$ cat config.mk
export PLATFORM = asap7
export DESIGN_NAME = spi_updated
export DESIGN_NICKNAME = d
export VERILOG_FILES = /design/src/rtl/spi_updated_pkg.sv /design/src/rtl/spi_clk_gen.sv /design/src/rtl/spi_updated.sv
export SDC_FILE = /design/constraint.sdc
export NUM_CORES = 1
export LEC_CHECK = 0
export ABC_CLOCK_PERIOD_IN_PS = 270
export BUFFER_PORTS_ARGS = -buffer_cell BUFx2_ASAP7_75t_R
export CAP_MARGIN = 20
export CORE_AREA = 1 1 13 13.2
export CORNER = TC
export CTS_CLUSTER_DIAMETER = 40
export DETAILED_ROUTE_END_ITERATION = 8
export DIE_AREA = 0 0 14 14.2
export GPL_TIMING_DRIVEN = 0
export PLACE_DENSITY = 0.69
export SETUP_SLACK_MARGIN = 10.0
export SYNTH_ARGS = -nofsm -noshare
export SYNTH_HDL_FRONTEND = slang
export SYNTH_SLANG_ARGS = --single-unit
$ cat constraint.sdc
# times in ps, capacitances in fF
create_clock -name clk -period 270 [get_ports clk]
set_input_delay 0 -clock clk [delete_from_list [all_inputs] [get_ports clk]]
set_output_delay 0 -clock clk [all_outputs]
set_load 5 [all_outputs]
$ cat src/rtl/spi_updated_pkg.sv
// Shared types and constants for the spi_updated SPI master.
package spi_updated_pkg;

    localparam int unsigned WORD_W     = 16;
    localparam logic [4:0]  COUNT_IDLE = 5'd16;

    typedef enum logic [1:0] {
        StIdle,
        StSetup,
        StXfer,
        StHold
    } spi_state_e;

endpackage

$ cat src/rtl/spi_clk_gen.sv
// SCLK generator: N-cycle half-period divider, leading/trailing edge strobes and the
// registered SCLK level, which rests at CPOL outside the shifting phase.
module spi_clk_gen #(
    parameter int unsigned N = 4
) (
    input  logic clk_i,
    input  logic rst_i,
    input  logic run_i,
    input  logic toggle_en_i,
    input  logic load_cpol_i,
    input  logic cpol_i,
    output logic tick_o,
    output logic lead_o,
    output logic trail_o,
    output logic sclk_o
);

    localparam logic [7:0] DivMax = 8'(N - 1);

    logic [7:0] div_q, div_d;
    logic       phase_q, phase_d;
    logic       sclk_q, sclk_d;
    logic       tick;

    always_comb begin
        tick    = run_i && (div_q == DivMax);
        div_d   = div_q + 8'd1;
        phase_d = phase_q;
        sclk_d  = sclk_q;
        if (!run_i || tick) begin
            div_d = '0;
        end
        // phase_q = 0 means the next toggle is the leading edge of a bit
        if (!toggle_en_i) begin
            phase_d = 1'b0;
        end else if (tick) begin
            phase_d = ~phase_q;
        end
        if (load_cpol_i) begin
            sclk_d = cpol_i;
        end else if (toggle_en_i && tick) begin
            sclk_d = ~sclk_q;
        end
    end

    always_ff @(posedge clk_i or posedge rst_i) begin
        if (rst_i) begin
            div_q   <= '0;
            phase_q <= 1'b0;
            sclk_q  <= 1'b0;
        end else begin
            div_q   <= div_d;
            phase_q <= phase_d;
            sclk_q  <= sclk_d;
        end
    end

    assign tick_o  = tick;
    assign lead_o  = toggle_en_i && tick && !phase_q;
    assign trail_o = toggle_en_i && tick && phase_q;
    assign sclk_o  = sclk_q;

endmodule

$ cat src/rtl/spi_updated.sv
// 16-bit full-duplex SPI master, four modes, four slave selects. A transfer starts after
// reset release and whenever din differs from the last word sent.
module spi_updated
    import spi_updated_pkg::*;
#(
    parameter int unsigned N = 4
) (
    input  logic              clk,
    input  logic              rst,
    input  logic [WORD_W-1:0] din,
    output logic [WORD_W-1:0] dout,
    input  logic [1:0]        spi_mode,
    input  logic [1:0]        slave_sel,
    output logic [3:0]        ss,
    output logic              sclk,
    output logic              mosi,
    input  logic              miso,
    output logic [4:0]        counter
);

    spi_state_e        state_q, state_d;
    logic [WORD_W-1:0] tx_q, tx_d;
    logic [WORD_W-1:0] rx_q, rx_d;
    logic [WORD_W-1:0] last_din_q, last_din_d;
    logic [WORD_W-1:0] dout_q, dout_d;
    logic              start_pending_q, start_pending_d;
    logic              cpha_q, cpha_d;
    logic [4:0]        counter_q, counter_d;
    logic              mosi_q, mosi_d;
    logic [3:0]        ss_q, ss_d;
    logic [3:0]        bit_idx;
    logic              tick, lead, trail;

    spi_clk_gen #(
        .N (N)
    ) u_clk_gen (
        .clk_i       (clk),
        .rst_i       (rst),
        .run_i       (state_q != StIdle),
        .toggle_en_i (state_q == StXfer),
        .load_cpol_i (state_q == StIdle),
        .cpol_i      (spi_mode[1]),
        .tick_o      (tick),
        .lead_o      (lead),
        .trail_o     (trail),
        .sclk_o      (sclk)
    );

    assign bit_idx = counter_q[3:0];

    always_comb begin
        state_d         = state_q;
        tx_d            = tx_q;
        rx_d            = rx_q;
        last_din_d      = last_din_q;
        dout_d          = dout_q;
        start_pending_d = start_pending_q;
        cpha_d          = cpha_q;
        counter_d       = counter_q;
        mosi_d          = mosi_q;
        ss_d            = ss_q;

        unique case (state_q)
            StIdle: begin
                ss_d      = 4'hF;
                counter_d = COUNT_IDLE;
                if (start_pending_q || (din != last_din_q)) begin
                    tx_d            = din;
                    last_din_d      = din;
                    cpha_d          = spi_mode[0];
                    start_pending_d = 1'b0;
                    counter_d       = 5'd15;
                    ss_d            = ~(4'b0001 << slave_sel);
                    if (!spi_mode[0]) begin
                        mosi_d = din[WORD_W-1];
                    end
                    state_d = StSetup;
                end
            end
            StSetup: begin
                if (tick) begin
                    state_d = StXfer;
                end
            end
            StXfer: begin
                if (lead) begin
                    if (!cpha_q) begin
                        rx_d[bit_idx] = miso;
                    end else begin
                        mosi_d = tx_q[bit_idx];
                    end
                end
                if (trail) begin
                    if (cpha_q) begin
                        rx_d[bit_idx] = miso;
                    end
                    if (counter_q == 5'd0) begin
                        // rx_d already holds bit 0 in CPHA=1, so dout gets all 16 bits
                        counter_d = COUNT_IDLE;
                        dout_d    = rx_d;
                        state_d   = StHold;
                    end else begin
                        counter_d = counter_q - 5'd1;
                        if (!cpha_q) begin
                            mosi_d = tx_q[bit_idx - 4'd1];
                        end
                    end
                end
            end
            StHold: begin
                if (tick) begin
                    ss_d    = 4'hF;
                    state_d = StIdle;
                end
            end
            default: begin
                state_d = StIdle;
            end
        endcase
    end

    always_ff @(posedge clk or posedge rst) begin
        if (rst) begin
            state_q         <= StIdle;
            tx_q            <= '0;
            rx_q            <= '0;
            last_din_q      <= '0;
            dout_q          <= '0;
            start_pending_q <= 1'b1;
            cpha_q          <= 1'b0;
            counter_q       <= COUNT_IDLE;
            mosi_q          <= 1'b0;
            ss_q            <= 4'hF;
        end else begin
            state_q         <= state_d;
            tx_q            <= tx_d;
            rx_q            <= rx_d;
            last_din_q      <= last_din_d;
            dout_q          <= dout_d;
            start_pending_q <= start_pending_d;
            cpha_q          <= cpha_d;
            counter_q       <= counter_d;
            mosi_q          <= mosi_d;
            ss_q            <= ss_d;
        end
    end

    assign dout    = dout_q;
    assign ss      = ss_q;
    assign mosi    = mosi_q;
    assign counter = counter_q;

endmodule

# Word-level counts from Yosys, hierarchy flattened
# Index checks and enable logic that the tools add are counted.
[op_classes]
n_addsub = 3
n_lt_le_gt_ge = 3
n_eq_ne = 12
n_shift = 1
n_mux = 39
n_bitwise = 3
reduce_logical = 21
[op_table]
columns = ["operator", "n"]
rows = [
  ["16-bit two-way mux", 5],
  ["16-bit bitwise mux", 2],
  ["16-bit != test", 1],
  ["5-bit two-way mux", 3],
  ["1-bit two-way mux", 14],
  ["4-bit by 5-bit less-than comparator with 1-bit output, second input constant", 2],
  ["2-bit two-way mux", 5],
  ["2-bit != test, second input constant", 5],
  ["5-bit one-hot mux with 2 select lines", 1],
  ["8-bit by 1-bit adder with 8-bit output, second input constant", 1],
  ["1-bit binary-select mux with 4-bit select", 2],
  ["8-bit by 2-bit == test with 1-bit output, second input constant", 1],
  ["4-bit two-way mux", 2],
  ["8-bit two-way mux", 1],
  ["2-bit one-hot mux with 4 select lines", 1],
  ["4-bit one-hot mux with 2 select lines", 1],
  ["2-bit nonzero test", 4],
  ["2-bit AND reduction", 3],
  ["3-bit AND reduction", 2],
  ["1-bit logical AND", 5],
  ["5-bit zero test", 1],
  ["5-bit AND reduction", 1],
  ["5-bit by 1-bit subtractor with 5-bit output, second input constant", 1],
  ["1-bit demux with 4-bit select", 1],
  ["12 further kinds", 17],
]
[totals]
ff_bits = 72
in_bits = 23
out_inout_bits = 27
wordCells = 94

# Depth between registers and ports, before layout
# Gate-level depths: netlist of the first run.
[depth]
ltp_word = 11
mapped_depth = 9
mapped_depth_nobuf = 6

# Hierarchy
# From an unflattened synthesis of the first run, not the netlist that was laid out.
[unflattened]
cells_unflattened = 477
hier_area_um2 = 65.348
[by_module_without_submodules]
columns = ["module", "instances", "cells_each", "area_per_inst_um2", "seq_area_each_um2"]
rows = [
  ["spi_updated", 1, 429, 57.883, 23.503],
  ["spi_clk_gen", 1, 48, 7.465, 3.791],
]

# Worst setup path before layout of the first run
# OpenSTA, ideal clock, no wires.
[synth_timing]
kind = "reg-to-reg"
start = "register last_din_q[4]"
end = "register last_din_q[0]"
setup_time_ps = 18.9
t_arrival_ps = 293.7
t_required_ps = 251.1
setup_slack_ps = -42.6
stages_incl_launch_ff = 8
path_buffers = 1
synth_period_minus_slack_ps = 312.6
cell_sequence = "DFFASRHQNx1 -> XNOR2x1 -> OR4x1 -> OR5x1 -> NOR3x2 -> BUFx2 -> OR3x1 -> OA21x2"
[synth_via]
elab_chain_len = 3
[synth_lines]
columns = ["element", "line_no", "text"]
rows = [
  ["start: declaration", "spi_updated.sv:24", "logic [WORD_W-1:0] last_din_q, last_din_d;"],
  ["start signal: assignment", "spi_updated.sv:138", "last_din_q <= last_din_d;"],
  ["16-bit != test", "spi_updated.sv:67", "if (start_pending_q || (din != last_din_q)) begin"],
  ["1-bit logical OR", "spi_updated.sv:67", ""],
  ["2-bit AND reduction (no source line)", "--", ""],
]
# Every way passes these cells.
# A chain may end at the register's enable or synchronous reset.

# Worst setup path in the final report of the first run
[layout_timing]
start = "register last_din_q[9]"
end = "register last_din_q[13]"
# Same word-level chain as after synthesis.

==> results of run 1 <==
area by class of cell:
class,instances,area [um2]
tie,72,3.149
multi-input combinational,348,36.46
fill,780,53.61
timing repair buffer,127,10.77
clock buffer,15,1.560
sequential,72,27.29
tap,88,2.566
inverter,66,2.945
buffer,32,3.412
cell families (layout without fill, tap and decap cells):
kind of cell / Yosys count / after routing
flops: 72 / 72
compound gates: 144 / 144
xor+xnor: 22 / 22
buf+inv: 98 / 240
other cells: 1 / 72
simple gates: 182 / 182
state kept, by name (all words and copies together) (netlist names), 2 cells and up:
name,flops
dout,16
last_din_q,16
rx_q,16
u_clk_gen.div_q,8
counter,5
ss,4
state_q,2
layer usage:
layer	up-vias	wire length (um)	global-route usage, %
M1	2109	-	-
M3	327	848	22.27
M2	3139	566	21.82
M7	-	0	0
M6	0	0	0
M5	0	38	2.759
M4	39	137	2.145
final timing paths:
kind | endpoint | slack [ps] | depth (start not counted)
worst max register to register | last_din_q[13]$_DFFE_PP0P_ | -48 | 7
max in group asynchronous | start_pending_q$_DFFE_PP1P_ | 192 | 7
worst min-delay path | dout[11]$_DFFE_PP0P_ | 4 | 6
worst max-delay path | last_din_q[13]$_DFFE_PP0P_ | -48 | 7
worst min register to register | start_pending_q$_DFFE_PP1P_ | 65 | 1
min in group clk | ss[2]$_DFFE_PP1P_ | 5 | 4
worst reg2reg max path, stage by stage (launching register included):
cell and delay [ps]:
DFFASRHQNx1 72, XNOR2x1 28, OR4x1 39, OR5x1 63, NOR3x2 30, BUFx6f 29
OR3x1 21, OA21x2 21
power by group through the flow:
stage | clock, mW | combinational (mW) | sequential [mW]
after floorplan | 0 | 0.0374 | 0.213
after global placement | 0 | 0.0486 | 0.214
after detailed placement | 0 | 0.0520 | 0.214
after CTS | 0.207 | 0.0643 | 0.207
after global routing | 0.217 | 0.0685 | 0.207
final | 0.205 | 0.0651 | 0.207
cell usage in the layout, fill, tap and decap left out, types with 9 or more instances in the layout:
cell type	Yosys	layout
AND3x1	42	42
BUFx2	16	109
XNOR2x2	12	12
OR2x2	9	9
INVx1	64	62
TIEHIx1	1	72
AND2x2	31	31
OR3x1	29	29
BUFx4	0	9
AO21x1	35	35
DFFASRHQNx1	72	72
OA21x2	44	44
AOI21x1	11	11
BUFx3	8	29
AO32x1	15	15
NAND2x1	46	46
BUFx6f	4	18
OA211x2	12	12
metrics by stage:
step / cell area, um2 / worst slack [ps]
floorplan: 72.91 / -34.00
global placement: 78.98 / -63.94
detailed placement: 79.62 / -65.30
CTS: 87.48 / -45.42
global route: 88.17 / -50.96
finish: 88.17 / -47.86
repair_timing:
action,in CTS,in global routing
resized for setup,19,5
setup endpoints to repair,61,62
cloned,3,0
pin swaps,40,14
setup buffers,25,4
hold endpoints to repair,45,1
hold buffers,44,1
==> results.py, run 1 <==
metrics = {
    "status": {
        "status": "complete, but fails checks",
        "violations": "negative setup slack",
    },
    "synthesis": {
        "yosysMostFrequentCell": "DFFASRHQNx1",
        "synthTopCellsByCount": "DFFASRHQNx1, INVx1, NAND2x1",
        "synth_fa_ha_area_share_pct": 0,
        "synth_comb_area_leader": "simple AND/OR/NAND/NOR gates",
        "synth_seq_cells": 72,
        "ys_types": 39,
        "synth_area_per_cell_um2": 0.1343,
        "yosys-top-cells-area": "DFFASRHQNx1, OA21x2, NAND2x1",
        "yosys_warnings": 1,
        "synth_flop_cell": "DFFASRHQNx1",
        "synth_area_um2": 69.71,
        "post-synth-top-area-cell": "DFFASRHQNx1",
        "async_reset_ff_share_pct": 100.0,
        "yosysTopAreaCellShare_pct": 39.15,
        "synthCells": 519,
        "synthXorXnorAreaFrac_pct": 5.229,
        "synth_compound_area_share_pct": 22.53,
        "ys_seq_area_share_pct": 39.15,
        "synth-simple-area-share_pct": 24.45,
    },
    "clocking": {
        "clockRootBuffer": "BUFx4",
        "htreeDepth": 3,
        "clk_pin_slew_ps": 23,
        "cts_tree": "built",
        "cts_max_path_buffers": 2,
        "worstSkewPairLatency_ps": 64,
        "numCtsBuffers": 9,
        "clock-sinks": 72,
    },
    "power_and_ir_drop": {
        "sw_frac_of_total_pct": 29.79,
        "cellPowerDensity_mw_per_mm2": 5412,
        "peakVddDrop_uv": 1843,
        "p_clk_share_pct": 42.9,
        "p_comb_share_pct": 13.6,
        "power.total_mw": 0.4771,
        "netSwitchingPower_mw": 0.1421,
        "seqPwrFrac_pct": 43.4,
        "p_int_mw": 0.3349,
        "leakage_nw": 82.45,
    },
    "timing": {
        "maxSlewHeadroom_pct": 69.19,
        "setup_slack_ps": -47.86,
        "fin_crit_ps": 317.9,
        "holdWs_ps": 3.821,
        "min_period_over_period_pct": 117.7,
        "fin_tns_setup_ps": -2142,
        "max_freq_mhz": 3146,
        "fin_worst_skew_ps": 4.126,
        "setup_viol": 61,
        "hold_viol": 0,
        "tightest_slew_ps": 98.59,
        "rsz0062_at_grt": "yes",
        "drv_slew": 0,
    },
    "setup_path": {
        "crit_path_cell_trace": "XNOR2x1, OR4x1, OR5x1, NOR3x2, BUFx6f, OR3x1, OA21x2",
        "crit_type": "reg2reg",
        "cp.arrival_ps": 364,
        "path_buf_inv": 1,
        "critPathMaxFanout": 10,
        "crit_slowest_cell": "DFFASRHQNx1",
        "worstSetupStartpointType": "flop",
        "critPathCaptureType": "flop",
        "startpoint": "last_din_q[9]$_DFFE_PP0P_",
        "max_stage_delay_ps": 72,
        "critPathTopFamily": "simple AND/OR/NAND/NOR gates",
        "worstReg2RegStart": "last_din_q[9]$_DFFE_PP0P_",
        "critical_path_required_ps": 316,
    },
    "placement": {
        "post-dp-hpwl_um": 1128,
        "place_inst": 728,
        "place_congestion": 0.5575,
        "port_buffers": 48,
    },
    "route": {
        "drtIter0Drc": 116,
        "vias": 5614,
        "drtAntennaViolNets": 0,
        "viasPerCell": 6.846,
        "wl_per_cell_um": 1.939,
        "drc_errors": 0,
        "drtPass1Iterations": 4,
        "routed_wirelength_um": 1590,
    },
    "global_route": {
        "grt_first_pass_wirelength_um": 2561,
        "grt_pass1_vias": 5258,
        "track_usage_pct": 10.12,
        "grt_max_degree": 28,
        "grt-ovfl-total": 0,
    },
    "run": {
        "max_cap_viol_count": 0,
    },
    "hold_path": {
        "hp-class": "in2async",
    },
    "floorplanning": {
        "floorplan.initialDensity_pct": 49.17,
        "ios": 50,
        "die_h_um": 14.20,
        "core_area_um2": 141.8,
        "fp-row-count": 44,
        "die-area_um2": 198.8,
        "die_w_um": 14,
    },
    "layout": {
        "syn2layout_area_growth_pct": 26.48,
        "final_cells": 820,
        "nNetsFinal": 751,
        "drive_gt1_share_pct": 41.39,
        "post-route-util_pct": 62.19,
        "diodes": 0,
    },
}
(Power assumes the default switching activity.)
==> inputs of run 2 (changes only) <==
CELL_PAD_IN_SITES_DETAIL_PLACEMENT = 1   (was not set)
CELL_PAD_IN_SITES_GLOBAL_PLACEMENT = 2   (was not set)
CORE_AREA = 1 1 15.1 15.3   (was 1 1 13 13.2)
DIE_AREA = 0 0 16.1 16.3   (was 0 0 14 14.2)
PLACE_DENSITY = 0.74   (was 0.69)
==> run 2 against run 1 <==
Compared with the run above: worst hold slack improved by 0.60 ps; sequential power about the same; critical endpoint is now rx_q[3]$_DFFE_PP0P_; routed wire length increased by 18%; total power increased by 4.4%; clock skew increased by 1.3 ps; combinational power increased by 3%; setup slack improved by 2.5 ps; via count increased by 0.34%; global-route usage decreased by 1.4 points; maximum frequency increased by 0.78%; highest routed layer unchanged; register-to-register slack improved by 2 ps; non-clock buffer count increased by 2; the flow still finishes with violations (negative setup slack).
==> results.py, run 2 (synthesized netlist as in run 1, its figures left out) <==
metrics = {
    "status": {
        "status": "complete, but fails checks",
        "violations": "negative setup slack",
    },
    "setup_path": {
        "crit_slowest_cell": "DFFASRHQNx1",
        "path_buf_inv": 1,
        "critPathMaxFanout": 7,
        "crit_path_cell_trace": "NOR2x1, AND5x2, AO21x2, BUFx6f, AND3x1, AO21x1, AO21x2",
        "worstSetupStartpointType": "flop",
        "max_stage_delay_ps": 77,
        "startpoint": "u_clk_gen.div_q[1]$_DFF_PP0_",
        "cpMostUsedCell": "AO21x2",
        "cp.arrival_ps": 361,
        "worstReg2RegStart": "u_clk_gen.div_q[1]$_DFF_PP0_",
        "crit_type": "reg2reg",
        "critical_path_required_ps": 316,
        "critPathTopFamily": "simple AND/OR/NAND/NOR gates",
        "critPathCaptureType": "flop",
    },
    "clocking": {
        "worstSkewPairLatency_ps": 65,
        "clockRootBuffer": "BUFx4",
        "cts_tree": "built",
        "numCtsBuffers": 9,
        "clk_pin_slew_ps": 25,
        "htreeDepth": 3,
        "cts_max_path_buffers": 2,
        "clock-sinks": 72,
    },
    "route": {
        "drtPass1Iterations": 4,
        "wl_per_cell_um": 2.236,
        "vias": 5633,
        "drtAntennaViolNets": 0,
        "routed_wirelength_um": 1874,
        "viasPerCell": 6.722,
        "drtIter0Drc": 107,
        "drc_errors": 0,
    },
    "layout": {
        "final_cell_mix": "BUFx2, DFFASRHQNx1, TIEHIx1",
        "diodes": 0,
        "multi_input_area_um2": 36.73,
        "drive_gt1_share_pct": 41.96,
        "layout_commonest_cell": "BUFx2",
        "syn2layout_area_growth_pct": 28.05,
        "post-route-util_pct": 45.28,
        "register_area_um2": 27.29,
        "final_cells": 838,
        "nNetsFinal": 753,
        "n_fill_cell": 1299,
    },
    "placement": {
        "dp_slack_ps": -72.03,
        "port_buffers": 48,
        "post-dp-hpwl_um": 1323,
        "place_congestion": 0.5635,
        "place_inst": 745,
    },
    "timing": {
        "tightest_slew_ps": 66.47,
        "setup_viol": 61,
        "drv_slew": 0,
        "rsz0062_at_grt": "yes",
        "hold_viol": 0,
        "min_period_over_period_pct": 116.8,
        "holdWs_ps": 4.418,
        "fin_crit_ps": 315.4,
        "max_freq_mhz": 3171,
        "fin_worst_skew_ps": 5.444,
        "setup_slack_ps": -45.40,
        "maxSlewHeadroom_pct": 79.23,
    },
    "floorplanning": {
        "ios": 50,
        "floorplan.initialDensity_pct": 35.36,
        "core_area_um2": 197.1,
        "fp-row-count": 52,
        "die_w_um": 16.10,
        "die-area_um2": 262.4,
        "die_h_um": 16.30,
    },
    "run": {
        "max_cap_viol_count": 0,
    },
    "global_route": {
        "grt_max_degree": 23,
        "grt-ovfl-total": 0,
        "track_usage_pct": 8.750,
        "grt_first_pass_wirelength_um": 2924,
        "grt_pass1_vias": 5600,
    },
    "hold_path": {
        "worstHoldStart": "miso",
        "hp-class": "in2reg",
    },
    "power_and_ir_drop": {
        "cellPowerDensity_mw_per_mm2": 5580,
        "peakVddDrop_uv": 2365,
        "leakage_nw": 83.19,
    },
}
## run 2: worst min-delay path, cell delays in order
cell	delay, ps
BUFx2	24
AND3x1	18
OR2x2	22
AO21x1	19
## run 2: area by class of cell
cell class | count | share of cell area (%)
timing repair buffer | 129 | 12.23
buffer | 32 | 3.920
tap | 104 | 3.398
inverter | 66 | 3.300
multi-input combinational | 348 | 41.15
clock buffer | 13 | 1.731
sequential | 72 | 30.58
tie | 72 | 3.528
clock inverter | 2 | 0.1633
## run 2: metrics by stage
stage / power, mW / instance area, um2 / TNS (ps)
2_1_floorplan: 0.2507 / 72.91 / -1605
3_3_place_gp: 0.2633 / 79.45 / -3075
3_5_place_dp: 0.2679 / 80.35 / -3240
4_1_cts: 0.5014 / 88.40 / -2580
5_1_grt: 0.5150 / 89.26 / -2816
6_report: 0.4981 / 89.26 / -2344
## run 2: repair_timing
action,4_1_cts,5_1_grt
hold endpoints to repair,74,0
gates cloned,2,0
pin swaps,34,12
setup buffers,24,8
hold buffers,45,0
endpoints found under the setup margin,61,62
gates resized for setup,19,6
## run 2: path summary, 6_finish.rpt
path | to | slack, ps | cells after the start
worst min-delay path | rx_q[13]$_DFFE_PP0P_ | 4 | 4
max in group asynchronous | counter[4]$_DFFE_PP1P_ | 196 | 7
worst max-delay path | rx_q[3]$_DFFE_PP0P_ | -45 | 7
worst max register to register | rx_q[3]$_DFFE_PP0P_ | -45 | 7
worst min register to register | start_pending_q$_DFFE_PP1P_ | 62 | 1
min in group asynchronous | dout[15]$_DFFE_PP0P_ | 10 | 6
## run 2: where the power goes
part | internal, mW | leakage [nW] | total [mW] | switching, mW
Clock | 0.107 | 2.08 | 0.224 | 0.118
Combinational | 0.0338 | 69.8 | 0.0670 | 0.0331
Sequential | 0.203 | 11.3 | 0.207 | 0.00386
Total | 0.343 | 83.2 | 0.498 | 0.155
## run 2: metal layers
metal | vias to the layer above | track usage [%] | routed length, um
M1 | 2112 | - | -
M2 | 3259 | 18.94 | 743
M3 | 222 | 19.51 | 998
M4 | 40 | 1.408 | 84
M5 | 0 | 2.362 | 48
M6 | 0 | 0 | 0
M7 | - | 0 | 0
==> inputs of run 3 (changes only) <==
CORE_AREA = 1 1 15.3 15.5   (was 1 1 15.1 15.3)
DIE_AREA = 0 0 16.3 16.5   (was 0 0 16.1 16.3)
MAX_ROUTING_LAYER = M5   (was not set)
PLACE_DENSITY = 0.72   (was 0.74)
==> run 3 against run 2 <==
Compared with the run above: the run still ends with negative setup slack unresolved; cell count grew 0.72%; sequential share of layout area unchanged; global-route usage grew 2.5 points; design area unchanged; register-to-register slack lost 5 ps; largest cell class unchanged; largest power group unchanged; highest routed layer unchanged.
==> results.py, run 3 (synthesized netlist as in run 1, its figures left out) <==
metrics = {
    "route": {
        "vias": 5529,
        "drtAntennaViolNets": 0,
        "drtIter0Drc": 99,
        "wl_per_cell_um": 2.192,
        "drc_errors": 0,
        "routedLengthm2_um": 743,
        "dr_wl_m3_um": 981,
        "wl_m4_um": 77,
        "viasPerCell": 6.551,
        "drtPass1Iterations": 4,
        "routed_wirelength_um": 1850,
    },
    "layout": {
        "diodes": 0,
        "fin_area_um2": 89.26,
        "final_cells": 844,
        "nNetsFinal": 756,
        "post-route-util_pct": 43.75,
        "final_cell_mix": "BUFx2, DFFASRHQNx1, TIEHIx1",
        "syn2layout_area_growth_pct": 28.05,
        "drive_gt1_share_pct": 41.87,
        "layout_commonest_cell": "BUFx2",
    },
    "global_route": {
        "grt-ovfl-total": 0,
        "grt_pass1_vias": 5508,
        "grt_max_degree": 35,
        "grt_first_pass_wirelength_um": 2888,
        "track_usage_pct": 11.21,
    },
    "timing": {
        "setup_slack_ps": -50.10,
        "min_period_over_period_pct": 118.6,
        "fin_crit_ps": 320.1,
        "rsz0062_at_grt": "yes",
        "setup_viol": 61,
        "maxSlewHeadroom_pct": 53.60,
        "hold_viol": 0,
        "max_freq_mhz": 3124,
        "tightest_slew_ps": 148.5,
        "fin_worst_skew_ps": 4.443,
        "drv_slew": 0,
    },
    "clocking": {
        "clock-sinks": 72,
        "numCtsBuffers": 9,
        "cts_max_path_buffers": 2,
        "worstSkewPairLatency_ps": 65,
        "clockRootBuffer": "BUFx4",
        "cts_tree": "built",
        "htreeDepth": 3,
        "clk_pin_slew_ps": 25,
    },
    "power_and_ir_drop": {
        "cellPowerDensity_mw_per_mm2": 5784,
        "leakage_nw": 83.58,
        "peakVddDrop_uv": 2547,
        "power.total_mw": 0.5163,
    },
    "status": {
        "violations": "negative setup slack",
        "status": "complete, but fails checks",
    },
    "floorplanning": {
        "die_h_um": 16.50,
        "core_area_um2": 204.0,
        "ios": 50,
        "die-area_um2": 269.0,
        "die_w_um": 16.30,
        "fp-row-count": 53,
        "floorplan.initialDensity_pct": 34.17,
    },
    "hold_path": {
        "hp-class": "in2reg",
    },
    "setup_path": {
        "path_buf_inv": 1,
        "critical_path_required_ps": 331,
        "critPathMaxFanout": 5,
        "cp.arrival_ps": 381,
        "crit_path_cell_trace": "XNOR2x1, OR4x1, OR5x1, NOR3x2, NOR2x2, BUFx6f, OA21x2",
        "crit_type": "reg2reg",
        "crit_slowest_cell": "DFFASRHQNx1",
        "worstSetupStartpointType": "flop",
        "max_stage_delay_ps": 71,
        "critPathTopFamily": "simple AND/OR/NAND/NOR gates",
        "critPathCaptureType": "flop",
    },
    "placement": {
        "place_inst": 745,
        "dpl_cell_area_um2": 79.84,
        "place_congestion": 0.6121,
        "port_buffers": 48,
        "post-dp-hpwl_um": 1287,
    },
    "run": {
        "max_cap_viol_count": 0,
    },
}
-- run 3: cell types whose count changed in the layout (fill, tap and decap cells not counted), sizes merged --
| cell | previous run | this run |
|---|---|---|
| BUF | 174 | 177 |
| INV | 68 | 69 |
-- run 3: layer usage --
layer	track usage [%]	share of wire [%]	vias up
M1	-	-	2121
M2	18.64	40	3160
M3	18.93	53	205
M4	1.949	4.2	43
M5	2.154	2.6	0
M6	-	0	0
M7	-	0	-
-- run 3: repair_timing --
action                                  in CTS  in global routing
endpoints found under the setup margin      61                 63
pin swaps                                   31                 13
cloned                                       2                  1
setup buffers                               24                  9
gates resized for setup                     24                  3
endpoints found under the hold margin       61                  1
hold buffers                                46                  1
-- run 3: cell type report --
class,count,area (um2)
multi-input combinational,348,36.52
timing repair buffer,132,10.77
clock inverter,3,0.2333
fill,1363,114.7
buffer,32,3.528
tap,106,3.091
inverter,66,2.960
sequential,72,27.29
clock buffer,13,1.706
tie,72,3.149
-- run 3: final timing paths --
| kind | cells past startpoint | start | slack, ps | endpoint |
|---|---|---|---|---|
| max | 7 | last_din_q[14]$_DFFE_PP0P_ | -50 | last_din_q[3]$_DFFE_PP0P_ |
| min | 4 | slave_sel[0] | 4 | ss[2]$_DFFE_PP1P_ |
| max reg2reg | 7 | last_din_q[14]$_DFFE_PP0P_ | -50 | last_din_q[3]$_DFFE_PP0P_ |
| min reg2reg | 1 | start_pending_q$_DFFE_PP1P_ | 61 | start_pending_q$_DFFE_PP1P_ |
| max in group asynchronous | 7 | rst | 162 | last_din_q[6]$_DFFE_PP0P_ |
| min in group asynchronous | 6 | rst | 8 | ss[1]$_DFFE_PP1P_ |
-- run 3: tightest hold or removal path, cell delays in order --
cell and delay (ps):
BUFx2 13, BUFx2 17, OR3x1 17, OA21x2 20
-- run 3: report_power, final --
group          switching, mW  internal [mW]  leakage, nW  total [mW]
Clock                  0.122          0.123         2.49       0.245
Sequential           0.00406          0.203         11.3       0.207
Combinational         0.0323         0.0317         69.8      0.0641
Total                  0.158          0.358         83.6       0.516
-- run 3: metrics by stage --
step	hold slack (ps)	setup WS [ps]	setup TNS (ps)
after floorplan	10.67	-34.00	-1605
after global placement	30.47	-69.36	-3085
after detailed placement	30.92	-72.54	-3158
after CTS	0.3256	-52.08	-2586
after global routing	1.263	-57.65	-3023
final	3.645	-50.10	-2527
